$ cat config.mk
export PLATFORM = asap7
export DESIGN_NAME = axi_chk_fifo
export DESIGN_NICKNAME = d
export VERILOG_FILES = /design/src/rtl/axi_chk_fifo.sv
export SDC_FILE = /design/constraint.sdc
export NUM_CORES = 1
export LEC_CHECK = 0
export BUFFER_PORTS_ARGS = -buffer_cell BUFx4_ASAP7_75t_R
export CORE_ASPECT_RATIO = 1.5
export CORE_MARGIN = 3
export CORE_UTILIZATION = 45
export CORNER = TC
export DETAILED_ROUTE_END_ITERATION = 10
export PLACE_DENSITY = 0.66
export SLEW_MARGIN = 20
export SYNTH_ARGS = -nofsm -noshare
export SYNTH_HDL_FRONTEND = slang
export SYNTH_SLANG_ARGS = --single-unit
$ cat constraint.sdc
# times in ps, capacitances in fF
create_clock -name clk -period 250 [get_ports clk]
set_clock_uncertainty 5 [all_clocks]
set_input_delay 12.5 -clock clk [delete_from_list [all_inputs] [get_ports clk]]
set_output_delay 12.5 -clock clk [all_outputs]
set_load 1 [all_outputs]
$ cat src/rtl/axi_chk_fifo.sv
// Synchronous FIFO with a combinational head; when empty, a same-cycle
// push shows through on head and a push+pop passes without being stored.
module axi_chk_fifo #(
  parameter int WIDTH = 8,
  parameter int DEPTH = 8
) (
  input  logic             clk,
  input  logic             rstn,
  input  logic             push,
  input  logic             pop,
  input  logic [WIDTH-1:0] din,
  output logic [WIDTH-1:0] head,
  output logic             full,
  output logic             empty
);

  localparam int IDX_W = $clog2(DEPTH);

  logic [WIDTH-1:0] mem_q [DEPTH];
  logic [WIDTH-1:0] mem_d [DEPTH];
  logic [IDX_W:0]   wr_ptr_q, wr_ptr_d;
  logic [IDX_W:0]   rd_ptr_q, rd_ptr_d;
  logic             wr_en, rd_en;

  assign empty = (wr_ptr_q == rd_ptr_q);
  assign full  = (wr_ptr_q[IDX_W] != rd_ptr_q[IDX_W]) &&
                 (wr_ptr_q[IDX_W-1:0] == rd_ptr_q[IDX_W-1:0]);
  assign head  = empty ? din : mem_q[rd_ptr_q[IDX_W-1:0]];

  always_comb begin
    wr_en    = push && !(empty && pop) && (!full || pop);
    rd_en    = pop && !empty;
    wr_ptr_d = wr_ptr_q + (IDX_W+1)'(wr_en);
    rd_ptr_d = rd_ptr_q + (IDX_W+1)'(rd_en);
    mem_d    = mem_q;
    if (wr_en) mem_d[wr_ptr_q[IDX_W-1:0]] = din;
  end

  always_ff @(posedge clk) begin
    if (!rstn) begin
      wr_ptr_q <= '0;
      rd_ptr_q <= '0;
    end else begin
      wr_ptr_q <= wr_ptr_d;
      rd_ptr_q <= rd_ptr_d;
    end
  end

  always_ff @(posedge clk) begin
    mem_q <= mem_d;
  end

endmodule

* Word-level counts from Yosys, hierarchy flattened
Cells that the tools add are included.
Operators by class: add/subtract/negate cells 2, multiply operators 0, divide/modulo/power cells 0, $lt $le $gt $ge 3, equal/unequal tests 3, shift-type cells 0, muxes and demuxes 7, bitwise operators 2, reductions and logical operators 10
Operators by type and width (count):
- bitwise mux 64 bit | 1
- two-way mux 8 bit | 4
- binary-select mux 8 bit (select 3 bit) | 1
- demux 8 bit (select 3 bit) | 1
- adder 4 x 1 -> 4 bit | 2
- >= comparator 4 bit, second input constant | 2
- inverter 3 -> 4 bit | 2
- logical AND 1 bit | 6
- == test 4 bit | 1
- less-than comparator 4 x 1 -> 1 bit, second input constant | 1
- == test 3 bit | 1
- logical NOT 1 bit | 3
- logical OR 1 bit | 1
- inequality test 1 bit | 1
Word-level totals: bits in registers 72, bits in latches 0, RAM bits 0, ROM bits 0, bits of input ports 12, output and inout bits 10, logic and storage cells 37, memories 0

* Depth between registers and ports, before layout
Gate-level depths: netlist of the first run.
word-level depth 6, mapped depth 9, mapped depth without buffers 7

* Least setup slack after synthesis of the first run
OpenSTA, ideal clock, no wires.
path kind register to register, from register rd_ptr_q[0], to register rd_ptr_q[3], setup time 17.2 ps, arrival time 263.1 ps, data required time 227.8 ps, setup slack -35.3 ps, stages on the path, launching flop included 8, buffers on the path 0, period minus slack after synthesis 285.3 ps, path through DFFHQNx1 -> XNOR2x1 -> AND3x2 -> NAND2x2 -> INVx4 -> OR5x1 -> XOR2x2 -> AND2x2
On the way: cells in the longest elaborated chain, start to end 4
RTL lines:
- start, declared | line 22 | logic [IDX_W:0] rd_ptr_q, rd_ptr_d;
- start signal, assigned | line 45 | rd_ptr_q <= rd_ptr_d;
- == test 4 bit | line 25 | assign empty = (wr_ptr_q == rd_ptr_q);
- logical NOT 1 bit | line 32 | rd_en = pop && !empty;
- logical AND 1 bit | line 32
- adder 4 x 1 -> 4 bit (*) | line 34 | rd_ptr_d = rd_ptr_q + (IDX_W+1)'(rd_en);
Mark *: on every way between the ends. The rest lies on a longest branch, timed or not. A chain may end at the register's enable or synchronous reset.

* Final worst setup path of the first run
from register rd_ptr_q[1], to output head[3]
On the way: cells in the longest elaborated chain, start to end 5, elaborated cells between the ends (all ways) 6, those cells by class eq/ne: 1; mux: 4; bitwise: 1
RTL lines:
- inverter 3 -> 4 bit (not written as such) | line 28 | assign head = empty ? din : mem_q[rd_ptr_q[IDX_W-1:0]];
- binary-select mux 8 bit (select 3 bit) | line 28
- two-way mux 8 bit (not written as such) (2 in series) | line 28
- two-way mux 8 bit (*) | line 28
- end, declared | line 12 | output logic [WIDTH-1:0] head,
Mark *: on every way between the ends. The rest lies on a longest branch, timed or not. The select of a mux whose other input is x is not followed.

==> impl_metrics.py, run 1 <==
metrics = {
    "clock_tree": {
        "clock_tree.root_cell": "BUFx4",
        "cts_buffers": 9,
        "path_clk_slew_ps": 24,
        "clk_path_buf_depth": 2,
        "cts_max_level": 3,
        "numClockSinks": 72,
        "cts_tree": "built",
        "clk_latency_ps": 62,
    },
    "worst_setup_path": {
        "critPathKind": "flop to primary output",
        "crit_path_start_kind": "flop",
        "cp-end-kind": "primary output",
        "cp.arrival_ps": 317,
        "crit_fanout": 8,
        "cp.required_ps": 233,
    },
    "floorplanning": {
        "rows": 48,
        "core_area_um2": 114.1,
        "initial_utilization_pct": 46.32,
        "die_h_um": 19.27,
        "dieArea_um2": 286.1,
        "die_w_um": 14.85,
        "io_pins": 22,
    },
    "global_route": {
        "first_global_vias": 3498,
        "grt_use_total_pct": 4.795,
        "grt_max_degree": 19,
        "grt_pass1_wl_um": 1762,
        "grt_overflow": 0,
    },
    "timing": {
        "finalCriticalPeriod_ps": 335.0,
        "timing.final.hold_violations": 0,
        "finalSetupViolCount": 82,
        "rsz0062_at_grt": "yes",
        "drv_slew": 0,
        "worst_pin_slew_ps": 59.33,
        "holdWs_ps": 6.443,
        "setup_slack_ps": -84.97,
        "fmax_ghz": 2.985,
        "period_share_pct": 134.0,
        "slew_headroom_pct": 81.46,
    },
    "route": {
        "route.m4.wl_um": 75,
        "drcViolationCount": 0,
        "drt-total-wl_um": 1114,
        "wl_m3_um": 584,
        "drt_pass1_iterations": 4,
        "vias_per_cell": 6.290,
        "drtIter0Drc": 85,
        "wl_m2_um": 419,
        "ant_nets": 0,
        "dr_total_vias": 3661,
        "wl_per_cell_um": 1.914,
    },
    "run_status": {
        "status": "finished with violations",
        "violations": "negative setup slack",
    },
    "synth": {
        "synth_top_area_share_pct": 39.74,
        "syn_inst": 417,
        "yosysTopAreaCell": "DFFHQNx1",
        "ys_types": 28,
        "synth.avg_cell_area_um2": 0.1267,
        "ys_seq_area_share_pct": 39.74,
        "synth_nets": 429,
        "ys_ff_latch": 72,
        "yosysWarningCount": 1,
        "synth_area_um2": 52.84,
        "synth.area.top_cells": "DFFHQNx1 (40%), NAND2x1 (16%), OA21x2 (12%)",
    },
    "layout": {
        "n_fill_cell": 616,
        "antenna_cells": 0,
        "drive_above_1_share_pct": 60.49,
        "stdcell_area_um2": 67.83,
        "final_nets": 493,
        "synthToLayoutAreaGrowth_pct": 28.37,
    },
    "pwr": {
        "p_leak_uw": 0.06749,
        "powerDensity_nw_per_um2": 20260,
        "ir_drop_mv": 4.773,
    },
    "place": {
        "dpl.hpwl_um": 802.3,
        "place_congestion": 0.5539,
        "place_area_um2": 59.50,
        "portBuffers": 21,
    },
    "job": {
        "cap_viol_max_count": 0,
    },
    "worst_hold_path": {
        "hp-class": "input pin to flop",
    },
}
==> power breakdown <==
| group | switching, µW | internal [µW] | leakage, µW |
|---|---|---|---|
| logic | 195 | 350 | 0.0490 |
| registers | 94.2 | 490 | 0.0162 |
| clock network | 117 | 128 | 0.00228 |
| total | 406 | 968 | 0.0675 |
==> cells in the final DEF (no fill, tap or decap), drive strengths merged <==
cell    netlist  final
OR4          12     12
AND3          5      5
AND2         14     14
INV          39     40
AO21         19     19
AOI21         1      1
DFFHQN       72     72
NOR2          2      2
XOR2          3      3
OA21         64     64
BUF          39    107
OR5           1      1
NAND2       100    100
OA211        32     32
XNOR2         6      6
OAI21         3      3
AND4          1      1
OR3           4      4
==> timing repair <==
action / 4_1_cts / 5_1_grt
setup buffers: 5 / 1
hold buffers: 21 / 1
setup endpoints to repair: 81 / 82
gates resized for setup: 55 / 34
endpoints found under the hold margin: 72 / 2
pin swaps: 3 / 2
cloned: 3 / 0
==> flip-flops by register name, indices dropped and copies added (netlist names) <==
register  cells
rd_ptr_q      4
mem_q        64
wr_ptr_q      4
==> path summary, 6_finish.rpt <==
check | startpoint | cells after the start | to | slack, ps
hold / removal | din[7] | 3 | mem_q[15] | 6
setup reg to reg | rd_ptr_q[1] | 11 | mem_q[0] | -71
hold reg to reg | mem_q[9] | 2 | mem_q[9] | 62
setup / recovery | rd_ptr_q[1] | 9 | head[3] | -85
==> stage by stage <==
stage | worst slack, ps | power (µW) | setup TNS, ps | util [%] | cells
floorplan | -34.18 | 949.9 | -1290 | - | 417
global placement | -25.19 | 1038 | -974.3 | 52.16 | 535
detailed placement | -26.31 | 1042 | -1108 | 52.16 | 535
CTS | -85.60 | 1344 | -5413 | 57.62 | 580
global route | -96.52 | 1418 | -6076 | 59.46 | 582
finish | -84.97 | 1374 | -5443 | 59.46 | 582
==> synthesized netlist by cell type <==
master	count
AND4x1	1
AOI21x1	1
XOR2x2	2
XNOR2x2	3
INVx4	1
AND3x1	3
XNOR2x1	3
BUFx6f	5
OR3x2	1
OR3x1	3
NAND2x2	1
AND3x2	2
AO21x1	19
OR4x1	12
NOR2x1	2
AND2x2	14
OA211x2	32
BUFx4f	2
DFFHQNx1	72
OR5x1	1
INVx1	38
NAND2x1	99
BUFx12f	1
BUFx3	16
BUFx2	15
XOR2x1	1
OAI21x1	3
OA21x2	64
==> per-layer routing <==
| metal | up-vias | share of wire [%] | global-route usage (%) |
|---|---|---|---|
| M3 | 118 | 52 | 10.42 |
| M5 | 0 | 3.1 | 1.531 |
| M7 | - | 0 | 0 |
| M2 | 2035 | 38 | 9.541 |
| M6 | 0 | 0 | 0 |
| M1 | 1486 | - | - |
| M4 | 22 | 6.7 | 1.581 |
==> kinds of logic after synthesis <==
logic type / Yosys count / synth area share, %
buffers and inverters: 78 / 10.35
XOR/XNOR: 9 / 2.842
AO/OA/AOI/OAI: 119 / 23.45
AND/OR/NAND/NOR: 139 / 23.62
flip-flops: 72 / 39.74
==> critical path, stage by stage (launching register included) <==
cell      delay (ps)
DFFHQNx2          68
BUFx3             26
XNOR2x1           21
AND3x4            28
NAND2x2           15
INVx4             12
BUFx12f           20
AND2x4            20
AO21x1            24
BUFx4f            19
==> final cells by class <==
cell class                      instances  area, µm²  area share [%]
Multi-Input combinational cell        267      30.40           44.82
Clock inverter                          1    0.07290          0.1075
Clock buffer                           15      1.750           2.580
Inverter                               39      1.764           2.601
Timing Repair Buffer                   92      10.03           14.79
Sequential cell                        72      21.01           30.98
Tap cell                               96      2.799           4.127
Power figures use the tool's default switching activity.
==> run 2, diff against run 1 <==
--- a/config.mk
+++ b/config.mk
@@ -5,13 +5,14 @@
 export SDC_FILE = /design/constraint.sdc
 export NUM_CORES = 1
 export LEC_CHECK = 0
+export ABC_AREA = 1
 export BUFFER_PORTS_ARGS = -buffer_cell BUFx4_ASAP7_75t_R
 export CORE_ASPECT_RATIO = 1.5
 export CORE_MARGIN = 3
 export CORE_UTILIZATION = 45
 export CORNER = TC
 export DETAILED_ROUTE_END_ITERATION = 10
-export PLACE_DENSITY = 0.66
+export PLACE_DENSITY = 0.63
 export SLEW_MARGIN = 20
 export SYNTH_ARGS = -nofsm -noshare
 export SYNTH_HDL_FRONTEND = slang
==> impl_metrics.py, run 2 <==
metrics = {
    "run_status": {
        "status": "finished with violations",
        "violations": "negative setup slack",
    },
    "clock_tree": {
        "path_clk_slew_ps": 24,
        "numClockSinks": 72,
        "clock_tree.root_cell": "BUFx4",
        "cts_tree": "built",
        "clk_latency_ps": 62,
        "cts_buffers": 9,
        "cts_max_level": 3,
        "clk_path_buf_depth": 2,
    },
    "floorplanning": {
        "rows": 50,
        "initial_utilization_pct": 46.46,
        "core_area_um2": 123.9,
        "dieArea_um2": 302.5,
        "die_h_um": 19.85,
        "die_w_um": 15.24,
        "io_pins": 22,
    },
    "route": {
        "wl_per_cell_um": 1.868,
        "drtIter0Drc": 46,
        "drt_pass1_iterations": 2,
        "vias_per_cell": 6.031,
        "drt-total-wl_um": 1192,
        "dr_total_vias": 3848,
        "drcViolationCount": 0,
        "ant_nets": 0,
    },
    "timing": {
        "holdWs_ps": 2.141,
        "period_share_pct": 130.9,
        "fmax_ghz": 3.057,
        "rsz0062_at_grt": "yes",
        "timing.final.hold_violations": 0,
        "slew_headroom_pct": 65.45,
        "finalCriticalPeriod_ps": 327.1,
        "setup_slack_ps": -77.13,
        "tns_ps": -4084,
        "worst_pin_slew_ps": 110.6,
        "finalSetupViolCount": 82,
        "drv_slew": 0,
    },
    "synth": {
        "ys_seq_area_share_pct": 36.46,
        "ys.flop_type": "DFFHQNx1",
        "synth.avg_cell_area_um2": 0.1285,
        "synth.area.top_cells": "DFFHQNx1 (36%), OAI21x1 (14%), NAND2x1 (8.4%)",
        "yosysMostFrequentCell": "INVx1",
        "yosysTopAreaCell": "DFFHQNx1",
        "synth_top_area_share_pct": 36.46,
        "synth_area_um2": 57.58,
        "synthArstFlopShare_pct": 0,
        "ys_ff_latch": 72,
        "ys_types": 24,
        "synth_commonest_cells": "INVx1 (82), DFFHQNx1 (72), OAI21x1 (70), NAND2x1 (55), AO21x1 (41)",
        "yosysWarningCount": 1,
        "syn_inst": 448,
        "synth_nets": 460,
    },
    "worst_setup_path": {
        "cp_slowest_stage_delay_ps": 59,
        "cp.required_ps": 233,
        "crit_chain": "BUFx3, XNOR2x1, NAND2x2, BUFx6f, NOR2x2, BUFx6f, AO21x1, OAI22x1, BUFx4f",
        "critPathKind": "flop to primary output",
        "cp.arrival_ps": 310,
        "r2r_cells": 11,
        "crit_path_start_kind": "flop",
        "crit_fanout": 7,
        "cp_common_cell": "BUFx6f",
        "cp-end-kind": "primary output",
        "critPathSlowestCell": "DFFHQNx1",
        "worstReg2RegEnd": "mem_q[10]",
        "r2r-start": "rd_ptr_q[0]",
        "reg2reg_slack_ps": -56,
    },
    "pwr": {
        "ir_drop_mv": 3.838,
        "power_uw": 1133,
        "powerDensity_nw_per_um2": 15460,
        "p_leak_uw": 0.07691,
    },
    "place": {
        "dpl.hpwl_um": 860.9,
        "portBuffers": 21,
        "place_congestion": 0.5675,
    },
    "worst_hold_path": {
        "min-delay-start": "din[7]",
        "hold_end": "mem_q[15]",
        "hold_depth": 4,
        "hp-class": "input pin to flop",
    },
    "global_route": {
        "grt_max_degree": 25,
        "grt_overflow": 0,
        "grt_use_total_pct": 5.048,
        "grt_pass1_wl_um": 1914,
        "first_global_vias": 3836,
    },
    "layout": {
        "drive_above_1_share_pct": 43.12,
        "reg.largest.list": "mem_q (64), rd_ptr_q (4), wr_ptr_q (4)",
        "layout_common_cells": "INVx1 (80), DFFHQNx1 (72), OAI21x1 (70)",
        "largest_reg_flops": 64,
        "final_util_pct": 59.12,
        "final_nets": 545,
        "final_common_cell": "INVx1",
        "antenna_cells": 0,
        "synthToLayoutAreaGrowth_pct": 27.25,
        "top_register": "mem_q",
    },
    "job": {
        "cap_viol_max_count": 0,
    },
}
-- run 2: changes by cell type after synthesis, sizes merged, moves of 9 or more --
cell / delta
OAI21: +67
INV: +45
OA21: -32
OA211: -32
NAND2: -29
AO21: +22
BUF: -17
NOR2: +12
OR4: -12
AND2: -11
NAND3: +9
-- run 2: kinds of logic after synthesis --
kind of cell	synth area share, %
and+or+nand+nor	21.14
buffers and inverters	11.83
AOI/OAI and AO/OA	29.12
xor gates and xnor gates	1.443
DFF	36.46
-- run 2: final cells by class --
| cell class | count | area (µm²) |
|---|---|---|
| clock buffers | 15 | 1.706 |
| clock inverters | 1 | 0.07290 |
| fillers | 663 | 50.67 |
| inverters | 84 | 3.732 |
| multi-input cells | 270 | 32.86 |
| flip-flops and latches | 72 | 21.00 |
| well taps | 100 | 2.916 |
| repair buffers | 96 | 10.98 |
-- run 2: how the worst max path moves through the flow --
| stage | startpoint | to |
|---|---|---|
| 6_report | rd_ptr_q[0] | head[1] |
| 2_1_floorplan | wr_ptr_q[0] | mem_q[5] |
| 3_3_place_gp | rd_ptr_q[0] | head[4] |
| 3_5_place_dp | rd_ptr_q[0] | head[1] |
| 5_1_grt | rd_ptr_q[0] | head[5] |
| 4_1_cts | rd_ptr_q[0] | head[1] |
-- run 2: power breakdown --
group | switching [µW] | internal (µW) | total (µW)
Sequential | 16.7 | 435 | 451
Clock | 118 | 122 | 239
Combinational | 229 | 214 | 442
Total | 363 | 770 | 1130
-- run 2: critical path: cells and delay by family, from the launching register on --
kind	cells	cell delay, ps
AO/OA/AOI/OAI	2	41
XOR/XNOR	1	23
buffers and inverters	4	90
flip-flops	1	59
AND/OR/NAND/NOR	2	28
-- run 2: per-stage QoR --
| step | setup WS [ps] | instances | cell area (µm²) |
|---|---|---|---|
| 6_report | -77.13 | 638 | 73.26 |
| 5_1_grt | -92.30 | 638 | 73.26 |
| 4_1_cts | -80.28 | 634 | 72.84 |
| 3_5_place_dp | -33.26 | 603 | 65.65 |
| 3_3_place_gp | -32.35 | 603 | 65.65 |
| 2_1_floorplan | -49.45 | 448 | 57.58 |
-- run 2: repair_timing --
| action | 4_1_cts | 5_1_grt |
|---|---|---|
| resized for setup | 88 | 2 |
| endpoints found under the setup margin | 80 | 82 |
| endpoints found under the hold margin | 7 | 1 |
| hold buffers | 3 | 1 |
| gates cloned | 2 | 0 |
| setup buffers | 11 | 3 |
| pin swaps | 17 | 5 |
-- run 2: routing by layer --
metal / up-vias / wire length [µm] / global-route usage [%]
M1: 1585 / - / -
M2: 2119 / 430 / 9.752
M3: 130 / 649 / 11.22
M4: 14 / 93 / 2.119
M5: 0 / 19 / 1.170
M6: 0 / 0 / 0
M7: - / 0 / 0
==> run 3, diff against run 2 <==
--- a/config.mk
+++ b/config.mk
@@ -9,10 +9,10 @@
 export BUFFER_PORTS_ARGS = -buffer_cell BUFx4_ASAP7_75t_R
 export CORE_ASPECT_RATIO = 1.5
 export CORE_MARGIN = 3
-export CORE_UTILIZATION = 45
+export CORE_UTILIZATION = 60
 export CORNER = TC
 export DETAILED_ROUTE_END_ITERATION = 10
-export PLACE_DENSITY = 0.63
+export PLACE_DENSITY = 0.77
 export SLEW_MARGIN = 20
 export SYNTH_ARGS = -nofsm -noshare
 export SYNTH_HDL_FRONTEND = slang
==> constraint.sdc (replaced) <==
# times in ps, capacitances in fF
create_clock -name clk -period 374 [get_ports clk]
set_clock_uncertainty 5 [all_clocks]
set_input_delay 18.7 -clock clk [delete_from_list [all_inputs] [get_ports clk]]
set_output_delay 18.7 -clock clk [all_outputs]
set_load 1 [all_outputs]
==> impl_metrics.py, run 3 (synthesis gave the netlist of run 2 again) <==
metrics = {
    "layout": {
        "largest_reg_flops": 64,
        "final_common_cell": "INVx1",
        "top_register": "mem_q",
        "final_util_pct": 67.41,
        "multi_input_area_um2": 29.77,
        "synthToLayoutAreaGrowth_pct": 7.902,
        "final_nets": 484,
        "regArea_um2": 21.00,
        "drive_above_1_share_pct": 24.53,
        "n_fill_cell": 492,
        "antenna_cells": 0,
        "reg.largest.list": "mem_q (64), rd_ptr_q (4), wr_ptr_q (4)",
        "layout_common_cells": "INVx1 (81), DFFHQNx1 (72), OAI21x1 (70)",
    },
    "worst_setup_path": {
        "critPathSlowestCell": "DFFHQNx1",
        "critPathKind": "flop to primary output",
        "cp-end-kind": "primary output",
        "crit_fanout": 10,
        "cp_slowest_stage_delay_ps": 72,
        "cp_top_family": "buffers and inverters",
        "r2r_cells": 8,
        "cp.required_ps": 350,
        "crit_cells": 6,
        "crit_chain": "XNOR2x2, NAND2x1, NOR2x1, INVx3, OAI22x1, BUFx4",
        "worst-path-buf-inv": 2,
        "cp.arrival_ps": 337,
        "crit_path_start_kind": "flop",
    },
    "global_route": {
        "first_global_vias": 3370,
        "grt_max_degree": 35,
        "grt_overflow": 0,
        "grt_pass1_wl_um": 1611,
        "grt_use_total_pct": 4.981,
    },
    "clock_tree": {
        "cts_tree": "built",
        "clk_latency_ps": 63,
        "cts_setup_buffers": 0,
        "cts_buffers": 9,
        "clk_path_buf_depth": 2,
        "cts_max_level": 3,
        "clock_tree.root_cell": "BUFx4",
        "numClockSinks": 72,
        "path_clk_slew_ps": 24,
    },
    "worst_hold_path": {
        "hold_depth": 4,
        "hp-class": "input pin to flop",
    },
    "route": {
        "wl_per_cell_um": 1.776,
        "drcViolationCount": 0,
        "dr_total_vias": 3503,
        "drt_pass1_iterations": 2,
        "ant_nets": 0,
        "vias_per_cell": 6.222,
        "drtIter0Drc": 89,
        "drt-total-wl_um": 1000,
    },
    "pwr": {
        "powerDensity_nw_per_um2": 11140,
        "p_leak_uw": 0.05573,
        "ir_drop_mv": 3.804,
    },
    "floorplanning": {
        "initial_utilization_pct": 62.47,
        "dieArea_um2": 251.9,
        "die_h_um": 18.00,
        "io_pins": 22,
        "rows": 43,
        "die_w_um": 14.00,
        "core_area_um2": 92.16,
    },
    "timing": {
        "period_share_pct": 96.44,
        "fmax_ghz": 2.772,
        "worst_pin_slew_ps": 117.2,
        "setup_slack_ps": 13.30,
        "timing.final.hold_violations": 0,
        "rsz0062_at_grt": "no",
        "tns_ps": 0,
        "drv_slew": 0,
        "slew_headroom_pct": 63.39,
        "finalCriticalPeriod_ps": 360.7,
        "finalSetupViolCount": 0,
    },
    "place": {
        "pre_cts_ws_ps": 49.40,
        "dpl.hpwl_um": 691.1,
        "place_congestion": 0.5288,
        "portBuffers": 21,
    },
    "job": {
        "cap_viol_max_count": 0,
    },
    "run_status": {
        "status": "complete, no violations",
    },
}
run 3: cell types whose count changed in the layout (fill, tap and decap cells not counted), sizes merged:
cell / before / now
BUF: 111 / 48
INV: 85 / 87
run 3: through the flow:
step | instances | hold WS [ps] | power, µW | instance area, µm²
2_1_floorplan | 448 | 14.16 | 506.5 | 57.58
3_3_place_gp | 544 | 48.12 | 539.6 | 60.08
3_5_place_dp | 544 | 48.02 | 541.7 | 60.08
4_1_cts | 563 | 0.4989 | 694.0 | 62.08
5_1_grt | 563 | 0.08096 | 713.6 | 62.13
6_report | 563 | 0.3574 | 691.8 | 62.13
run 3: cell type report:
cell class                 instances  area share (%)
clock buffer                      13           2.441
multi-input combinational        270           47.92
sequential                        72           33.79
timing repair buffer              35           5.374
clock inverter                     3          0.4224
tap                               86           4.037
inverter                          84           6.008
run 3: where the power goes:
part	internal, µW	switching [µW]	total (µW)	leakage, µW
clock	77.0	83.0	160	0.00220
sequential	290	11.3	302	0.0161
combinational	103	128	230	0.0375
run 3: per-layer routing:
metal,share of wire (%),up-vias,wire [µm],GRT usage [%]
M5,2.4,0,24,1.654
M6,0,0,0,0
M1,-,1462,-,-
M7,0,-,0,0
M3,51,123,514,10.51
M4,9.3,20,93,2.103
M2,37,1898,369,9.830
run 3: path summary, 6_finish.rpt:
check,from,to,slack (ps)
worst max-delay path,rd_ptr_q[3],head[3],13
worst min-delay path,rstn,rd_ptr_q[3],0.4
worst max register to register,rd_ptr_q[3],mem_q[34],42
worst min register to register,mem_q[40],mem_q[40],62
run 3: worst min-delay path, delay by kind of cell:
family                 cells  cell delay (ps)
AOI/OAI and AO/OA          1               10
buffers and inverters      3               54
run 3: repair_timing:
action                     4_1_cts  5_1_grt
gates resized for setup          0        3
hold buffers                     3        0
hold endpoints to repair         7        0
setup endpoints to repair        0        8
